==> config.mk <==
export PLATFORM = asap7
export DESIGN_NAME = my_serial_adder
export DESIGN_NICKNAME = d
export VERILOG_FILES = /design/src/rtl/my_serial_adder.sv
export SDC_FILE = /design/constraint.sdc
export NUM_CORES = 1
export LEC_CHECK = 0
export BUFFER_PORTS_ARGS = -buffer_cell BUFx3_ASAP7_75t_R
export CELL_PAD_IN_SITES_DETAIL_PLACEMENT = 1
export CELL_PAD_IN_SITES_GLOBAL_PLACEMENT = 1
export CORE_UTILIZATION = 51
export CORNER = BC
export CTS_BUF_LIST = BUFx4_ASAP7_75t_R BUFx8_ASAP7_75t_R
export CTS_CLUSTER_SIZE = 10
export DETAILED_ROUTE_END_ITERATION = 10
export PLACE_DENSITY_LB_ADDON = 0.2
export REMOVE_ABC_BUFFERS = 1
export SYNTH_ARGS = -nofsm -noshare
export SYNTH_HDL_FRONTEND = slang
export SYNTH_SLANG_ARGS = --single-unit
==> constraint.sdc <==
# times in ps, capacitances in fF
create_clock -name clk -period 340 [get_ports clk]
set_clock_uncertainty 5 [all_clocks]
set_input_delay 68 -clock clk [delete_from_list [all_inputs] [get_ports clk]]
set_output_delay 68 -clock clk [all_outputs]
set_load 1 [all_outputs]
==> src/rtl/my_serial_adder.sv <==
`default_nettype none
// ============================================================================
// Module   : my_serial_adder
// Purpose  : Bit-serial add/subtract engine. One full-adder cell is stepped
//            over a WIDTH-bit operand pair, LSB first, one bit per clock.
//            The carry is held in a flop between bits. Returns the sum, the
//            carry-out and the signed overflow flag.
// Ports    : clk, reset              - clock, async active-high reset
//            in_valid / in_ready     - request handshake (a, b, c, sub)
//            a, b                    - WIDTH-bit operands
//            c                       - carry-in (add) / borrow-in (sub)
//            sub                     - 0: a+b+c, 1: a-b-c
//            out_valid / out_ready   - result handshake
//            out_sum                 - WIDTH-bit result
//            out_carry               - carry-out (sub: 1 = no borrow)
//            out_overflow            - signed two's-complement overflow
// Revision : 1.0 - initial release
// ============================================================================
module my_serial_adder #(
    parameter int WIDTH = 16
) (
    input  logic             clk,
    input  logic             reset,
    input  logic             in_valid,
    output logic             in_ready,
    input  logic [WIDTH-1:0] a,
    input  logic [WIDTH-1:0] b,
    input  logic             c,
    input  logic             sub,
    output logic             out_valid,
    input  logic             out_ready,
    output logic [WIDTH-1:0] out_sum,
    output logic             out_carry,
    output logic             out_overflow
);

    localparam int c_cnt_w = (WIDTH > 1) ? $clog2(WIDTH) : 1;
    localparam logic [c_cnt_w-1:0] c_last_bit = c_cnt_w'(WIDTH - 1);

    typedef enum logic [1:0] {
        ST_IDLE = 2'd0,
        ST_RUN  = 2'd1,
        ST_DONE = 2'd2
    } state_t;

    state_t             r_state;
    state_t             w_next_state;

    logic [WIDTH-1:0]   r_a;
    logic [WIDTH-1:0]   r_b;
    logic [WIDTH-1:0]   r_sum;
    logic [c_cnt_w-1:0] r_cnt;
    logic               r_cy;
    logic               r_carry;
    logic               r_ovf;

    logic               w_s;
    logic               w_co;
    logic               w_last;

    // Single full-adder cell operating on the current LSBs.
    assign w_s    = r_a[0] ^ r_b[0] ^ r_cy;
    assign w_co   = (r_a[0] & r_b[0]) | (r_a[0] & r_cy) | (r_b[0] & r_cy);
    assign w_last = (r_cnt == c_last_bit);

    // ------------------------------------------------------------------
    // State register
    // ------------------------------------------------------------------
    always_ff @(posedge clk or posedge reset) begin
        if (reset) begin
            r_state <= ST_IDLE;
        end else begin
            r_state <= w_next_state;
        end
    end

    // ------------------------------------------------------------------
    // Next-state logic
    // ------------------------------------------------------------------
    always_comb begin
        w_next_state = r_state;
        case (r_state)
            ST_IDLE: if (in_valid)  w_next_state = ST_RUN;
            ST_RUN:  if (w_last)    w_next_state = ST_DONE;
            ST_DONE: if (out_ready) w_next_state = ST_IDLE;
            default:                w_next_state = ST_IDLE;
        endcase
    end

    // ------------------------------------------------------------------
    // Datapath
    // Subtraction is performed as a + ~b + ~c: B is inverted at capture
    // and the initial carry is c ^ sub, so the same cell serves both.
    // ------------------------------------------------------------------
    always_ff @(posedge clk or posedge reset) begin
        if (reset) begin
            r_a     <= '0;
            r_b     <= '0;
            r_sum   <= '0;
            r_cnt   <= '0;
            r_cy    <= 1'b0;
            r_carry <= 1'b0;
            r_ovf   <= 1'b0;
        end else begin
            case (r_state)
                ST_IDLE: begin
                    if (in_valid) begin
                        r_a   <= a;
                        r_b   <= b ^ {WIDTH{sub}};
                        r_cy  <= c ^ sub;
                        r_cnt <= '0;
                    end
                end
                ST_RUN: begin
                    r_sum <= {w_s, r_sum[WIDTH-1:1]};
                    r_a   <= r_a >> 1;
                    r_b   <= r_b >> 1;
                    r_cy  <= w_co;
                    if (w_last) begin
                        // r_cy is the carry into the MSB here; overflow is
                        // its mismatch with the carry out of the MSB.
                        r_carry <= w_co;
                        r_ovf   <= r_cy ^ w_co;
                    end else begin
                        r_cnt <= r_cnt + 1'b1;
                    end
                end
                default: ;
            endcase
        end
    end

    assign in_ready     = (r_state == ST_IDLE);
    assign out_valid    = (r_state == ST_DONE);
    assign out_sum      = r_sum;
    assign out_carry    = r_carry;
    assign out_overflow = r_ovf;

endmodule
`default_nettype wire

# After elaboration in Yosys (flattened, before gate mapping)
# Cells that the tools add are included.
[totals]
output_inout_bits = 20
mem_count = 0
romBits = 0
regBits = 57
ram_bits = 0
input_bits = 38
latch_bits = 0
wordCells = 45
[classes]
magnitude_cmp = 0
shifts = 0
bitwise_logic = 10
mul = 0
div_mod_pow = 0
n_reduce_logical = 6
eq_ne = 7
muxes = 13
addsub = 1
[ops]
columns = ["op", "n"]
rows = [
  ["16-bit one-hot mux with 2 select lines", 2],
  ["16-bit 2-to-1 mux", 2],
  ["16-bit bitwise XOR", 1],
  ["4-bit 2-to-1 mux", 2],
  ["4-bit one-hot mux with 2 select lines", 1],
  ["2-bit 2-to-1 mux", 3],
  ["2-bit != test, second input constant", 3],
  ["2-bit one-hot mux with 3 select lines", 1],
  ["3-bit AND reduction", 2],
  ["4-bit by 1-bit adder with 4-bit output, second input constant", 1],
  ["4-bit == test, second input constant", 1],
  ["2-bit AND reduction", 2],
  ["1-bit bitwise XOR", 4],
  ["1-bit AND", 3],
  ["2-bit by 1-bit == test with 1-bit output, second input constant", 1],
  ["2-bit == test, second input constant", 1],
  ["2-bit logical NOT", 1],
  ["2-bit by 1-bit != test with 1-bit output, second input constant", 1],
  ["1-bit bitwise OR", 2],
  ["1-bit one-hot mux with 2 select lines", 1],
  ["2-bit nonzero test", 1],
  ["1-bit 2-to-1 mux", 1],
]

# Longest topological paths before layout
# Gate-level depths: netlist (run 1).
[logic_depth]
ltp_word = 4
depth_mapped = 7
depth_no_buf = 4

# Worst setup path after synthesis (run 1)
# Ideal clock, no wire load.
[synth_path]
path_kind = "register to output"
from = "register r_state[0]"
to = "output port out_valid"
stages_incl_launch_ff = 5
path_buffers = 3
t_arrival_ps = 119.8
t_required_ps = 267.0
setup_slack_ps = 147.2
cell_sequence = "DFFASRHQNx1 -> BUFx6f -> BUFx2 -> BUFx2 -> AND2x2"
[synth_via]
elab_chain_len = 1
[synth_rtl]
columns = ["item", "line_no", "rtl"]
rows = [
  ["start, declared", "46", "state_t r_state;"],
  ["start signal, assigned", "73", "r_state <= w_next_state;"],
  ["2-bit == test", "134", "assign out_valid = (r_state == ST_DONE);"],
  ["end, declared", "30", "output logic out_valid,"],
]
# Every way passes these cells.

# Worst setup path in the final report (run 1)
[layout_path]
from = "register r_state[1]"
to = "output port out_valid"
# Same word-level chain as after synthesis.

==> results_dict.tcl, run 1 <==
set metrics [dict create \
    outcome "finished clean" \
    cts_tree "done" \
    vias 3016 \
    grt_pass1_vias 3035 \
    dpl-instance-area_um2 51.7 \
    holdBufCountCts 0 \
    grt_pass1_wl_um 1330 \
    crit_path_end_kind "output pin" \
    yosys-top-cells-area "DFFASRHQNx1 (48%), OR3x1 (6.5%), XNOR2x2 (5.8%)" \
    synthCells 285 \
    hold_path_class "primary input to flop" \
    worst_slew_margin_rel_pct 46.4 \
    busiest_layer "M3" \
    gr-total-overflow 0 \
    ys_seq_area_share_pct 48.5 \
    fin_area_um2 53.4 \
    fillerInstances 633 \
    nets 428 \
    dieArea_um2 129 \
    finalHoldViolCount 0 \
    post_cts_resized 0 \
    leakage_nw 25.7 \
    area_delta_synth_final_pct 19.8 \
    fmax_ghz 3.90 \
    pwr-share-comb_pct 49.4 \
    yosys.cell_count.top_type "DFFASRHQNx1" \
    initial_utilization_pct 52.3 \
    gr-usage-m4_pct 3.60 \
    track_usage_pct 8.23 \
    routed-wl-m3_um 427 \
    gp_congestion 0.515 \
    ys_types 30 \
    yosysTopAreaCell "DFFASRHQNx1" \
    synth_top_area_share_pct 48.5 \
    drcViolationCount 0 \
    synth_seq_cells 57 \
    io_buffers 57 \
    yosysWarnings 1 \
    post-route-period-util_pct 75.5 \
    place_hpwl_um 574 \
    clockRootBuffer "BUFx4" \
    drt-vias-per-instance 6.53 \
    wl_per_cell_um 1.77 \
    hold_depth 3 \
    placed_cells 446 \
    syn_area_per_cell_um2 0.156 \
    clk_pin_slew_ps 16 \
    r2r_cells 4 \
    drt_iter0_drc 122 \
    sequentialPowerShare_pct 36.7 \
    use_m2_pct 16.7 \
    post-cts-setup-buffer-count 0 \
    fp.dieW_um 11.3 \
    crit_fanout 10 \
    async_flop_share_pct 100 \
    p_per_area_nw_per_um2 27100 \
    power.switching_mw 0.527 \
    fp.dieH_um 11.3 \
    grt_max_degree 58 \
    htreeDepth 3 \
    p_int_mw 0.922 \
    period_minus_slack_ps 257 \
    tns_ps 0 \
    finalSetupViolCount 0 \
    ant_nets 0 \
    max_cap_violations 0 \
    grt_use_m3_pct 17.3 \
    cts_num_sinks 57 \
    routedLengthm2_um 282 \
    synth_common_cells "DFFASRHQNx1 (57), INVx1 (41), OR3x1 (33)" \
    m4_length_um 82 \
    clock_latency_ps 45 \
    diodes 0 \
    cts_buffer_depth 2 \
    num_rows 34 \
    ys.flop_type "DFFASRHQNx1" \
    clock_power_share_pct 13.9 \
    drive_gt1_share_pct 36.0 \
    p_sw_share_pct 36.4 \
    final_cells 462 \
    rsz0062_at_grt "false" \
    path_class "flop to output pin" \
    cp.arrival_ps 184 \
    core_um2 85.3 \
    syn_area_um2 44.6 \
    maxSlewViolCount 0 \
    drt-pass1-iter-count 3 \
    drt-total-wl_um 820 \
    worst_pin_slew_ps 172 \
    cp.required_ps 267 \
    ios 58 \
    ir_worst_vdd_v 0.00570 \
    setup.worst_path.start_class "flop" \
    cts_made_buffers 9 \
]
==> state kept, by name, indices dropped and copies added (netlist names) <==
signal	cells
out_carry	1
r_a	16
r_cy	1
out_sum	16
r_b	16
r_state	2
r_cnt	4
out_overflow	1
==> metrics by stage <==
step,setup WS [ps],util [%],power (mW),hold WS (ps)
floorplan,52.2,-,1.12,31.3
global placement,121,60.6,1.24,32.4
detailed placement,118,60.6,1.26,32.7
CTS,85.0,62.6,1.45,29.1
global route,80.1,62.6,1.50,28.5
finish,83.3,62.6,1.45,29.6
==> cells by family after synthesis <==
logic type / share of synthesized area (%)
AND/OR/NAND/NOR: 10.1
other: 0.0982
buffers and inverters: 10.3
XOR/XNOR: 6.48
AO/OA/AOI/OAI: 24.1
flip-flops: 48.5
adder cells (fa/ha/maj): 0.458
==> layout make-up <==
type | instances | area (µm²) | share of cell area [%]
Timing Repair Buffer | 61 | 5.34 | 10.0
Sequential cell | 57 | 21.6 | 40.5
Clock buffer | 12 | 1.37 | 2.57
Tie cell | 57 | 2.49 | 4.67
Tap cell | 68 | 1.98 | 3.71
Multi-Input combinational cell | 160 | 18.3 | 34.3
Clock inverter | 4 | 0.321 | 0.601
Inverter | 43 | 1.94 | 3.63
==> power groups by stage <==
stage	clock (mW)	combinational [mW]	sequential [mW]
after CTS	0.203	0.719	0.532
after floorplan	0	0.582	0.536
after global placement	0	0.704	0.536
after detailed placement	0	0.719	0.537
after global routing	0.210	0.749	0.538
final	0.201	0.715	0.532
==> cell usage in the layout, fill, tap and decap left out, drive strengths merged <==
master,netlist,final
AO21,2,2
AOI22,1,1
OA21,22,22
NAND2,5,5
AND3,2,2
OAI21,18,18
INV,43,47
OR4,2,2
FA,1,1
OR3,33,33
TIEHI,1,57
AO32,2,2
BUF,24,73
AND2,5,5
AO221,15,15
XNOR2,16,16
XOR2,2,2
NOR2,3,3
AOI21,16,16
DFFASRHQN,57,57
OA211,15,15
==> final timing paths <==
check | endpoint | startpoint | slack, ps
worst max-delay path | out_valid | r_state[1] | 83
max in group asynchronous | out_sum[1] | reset | 235
worst min-delay path | r_state[1] | out_ready | 30
min in group asynchronous | out_sum[12] | reset | 40
worst max register to register | r_cy | r_state[1] | 115
worst min register to register | r_b[12] | r_b[12] | 33
==> metal layers <==
metal,part of all wire [%],up-vias
M7,0,-
M1,-,1119
M5,3.4,0
M2,34,1702
M6,0,0
M3,52,162
M4,10,33
==> worst max-delay path: stages (launching register included) <==
cell and delay, ps:
DFFASRHQNx1 71, INVx2 27, AND2x2 24, BUFx3 13
No activity file was read; power rests on OpenSTA's default activity.
==> run 2: changes to the inputs <==
Settings changed: CORE_UTILIZATION 51 to 47.
Clock period 340 ps to 250 ps, I/O delays scaled along.
==> run 2 against run 1 <==
- utilization down 3.9 points
- clock-buffer cell count up 1
- highest routed layer unchanged
- setup slack worse by 75 ps
==> results_dict.tcl, run 2 (synthesis gave the netlist of run 1 again) <==
set metrics [dict create \
    wl_per_cell_um 1.79 \
    vias 3053 \
    max_cap_violations 0 \
    diodes 0 \
    io_buffers 57 \
    cts_tree "done" \
    tns_ps 0 \
    final_common_cell "BUFx3" \
    cp.required_ps 195 \
    crit_path_end_kind "output pin" \
    core_um2 91.3 \
    cts_made_buffers 9 \
    drt-vias-per-instance 6.54 \
    fmax_ghz 4.13 \
    regToRegSetupSlack_ps 41 \
    worst_pin_slew_ps 116 \
    dieArea_um2 138 \
    clk_pin_slew_ps 15 \
    leakage_nw 25.9 \
    holdBufCountCts 0 \
    cts_buffer_depth 2 \
    gp_congestion 0.502 \
    r2r_cells 4 \
    drt_iter0_drc 125 \
    clock_latency_ps 45 \
    cp.arrival_ps 187 \
    outcome "finished clean" \
    drt-total-wl_um 834 \
    ant_nets 0 \
    post_cts_resized 0 \
    rsz0062_at_grt "false" \
    worst_slew_margin_rel_pct 63.9 \
    finalHoldViolCount 0 \
    initial_utilization_pct 48.8 \
    crit_fanout 30 \
    finalSetupViolCount 0 \
    area_delta_synth_final_pct 20.3 \
    period_minus_slack_ps 242 \
    setup.worst_path.start_class "flop" \
    num_rows 35 \
    clockRootBuffer "BUFx4" \
    startpoint "r_state[0]" \
    final_cell_mix "BUFx3 (64), DFFASRHQNx1 (57), TIEHIx1 (57)" \
    nets 431 \
    grt_max_degree 40 \
    ios 58 \
    hold_path_class "primary input to flop" \
    fp.dieW_um 11.7 \
    gr-total-overflow 0 \
    post-cts-setup-buffer-count 0 \
    fp.dieH_um 11.7 \
    drcViolationCount 0 \
    final_cells 467 \
    path_class "flop to output pin" \
    track_usage_pct 7.86 \
    r2r-end "r_a[9]" \
    grt_pass1_wl_um 1390 \
    cp-endpoint "out_valid" \
    place_hpwl_um 592 \
    grt_pass1_vias 3099 \
    htreeDepth 3 \
    drt-pass1-iter-count 4 \
    p_per_area_nw_per_um2 36500 \
    cts_num_sinks 57 \
    placed_cells 451 \
    post-route-period-util_pct 96.8 \
    drive_gt1_share_pct 36.5 \
    r2r-start "r_state[0]" \
    ir_worst_vdd_v 0.00916 \
    maxSlewViolCount 0 \
]
[run 2: critical path, cell delays in order (launching register included)]
cell and delay (ps):
DFFASRHQNx1 60, BUFx3 37, AND2x2 25, BUFx3 13
[run 2: area by class of cell]
class / count / area (µm²)
tap: 70 / 2.04
tie: 57 / 2.49
fill: 664 / 37.7
timing repair buffer: 64 / 5.60
sequential: 57 / 21.6
clock buffer: 13 / 1.40
multi-input combinational: 160 / 18.3
clock inverter: 3 / 0.190
inverter: 43 / 1.94
[run 2: how the worst min path moves through the flow]
stage / startpoint / to / slack, ps / depth (start not counted)
6_report: out_ready / r_state[1] / 13 / 3
5_1_grt: out_ready / r_state[1] / 12 / 3
4_1_cts: out_ready / r_state[1] / 12 / 3
3_5_place_dp: r_b[8] / r_b[8] / 33 / 1
3_3_place_gp: r_b[6] / r_b[6] / 32 / 1
2_1_floorplan: r_b[15] / r_b[15] / 31 / 1
[run 2: per-stage QoR]
step / util [%] / setup WS [ps] / area [µm²] / hold slack [ps] / power, mW
2_1_floorplan: - / -37.8 / 44.4 / 31.3 / 1.52
3_3_place_gp: 56.9 / 51.8 / 52.0 / 32.4 / 1.69
3_5_place_dp: 56.9 / 48.9 / 52.0 / 32.7 / 1.71
4_1_cts: 58.7 / 9.62 / 53.6 / 12.3 / 1.97
5_1_grt: 58.7 / 4.04 / 53.6 / 11.7 / 2.03
6_report: 58.7 / 8.08 / 53.6 / 13.2 / 1.96
[run 2: routing by layer]
metal  track usage, %  wire, µm
M7                  0         0
M4               2.98        84
M3               16.0       415
M2               16.7       297
M5               2.87        37
M6                  0         0
[run 2: report_power, final]
part           total [mW]  switching, mW  internal [mW]
clock network       0.260          0.124          0.136
logic               0.977          0.460          0.516
registers           0.719          0.119          0.600
total                1.96          0.703           1.25
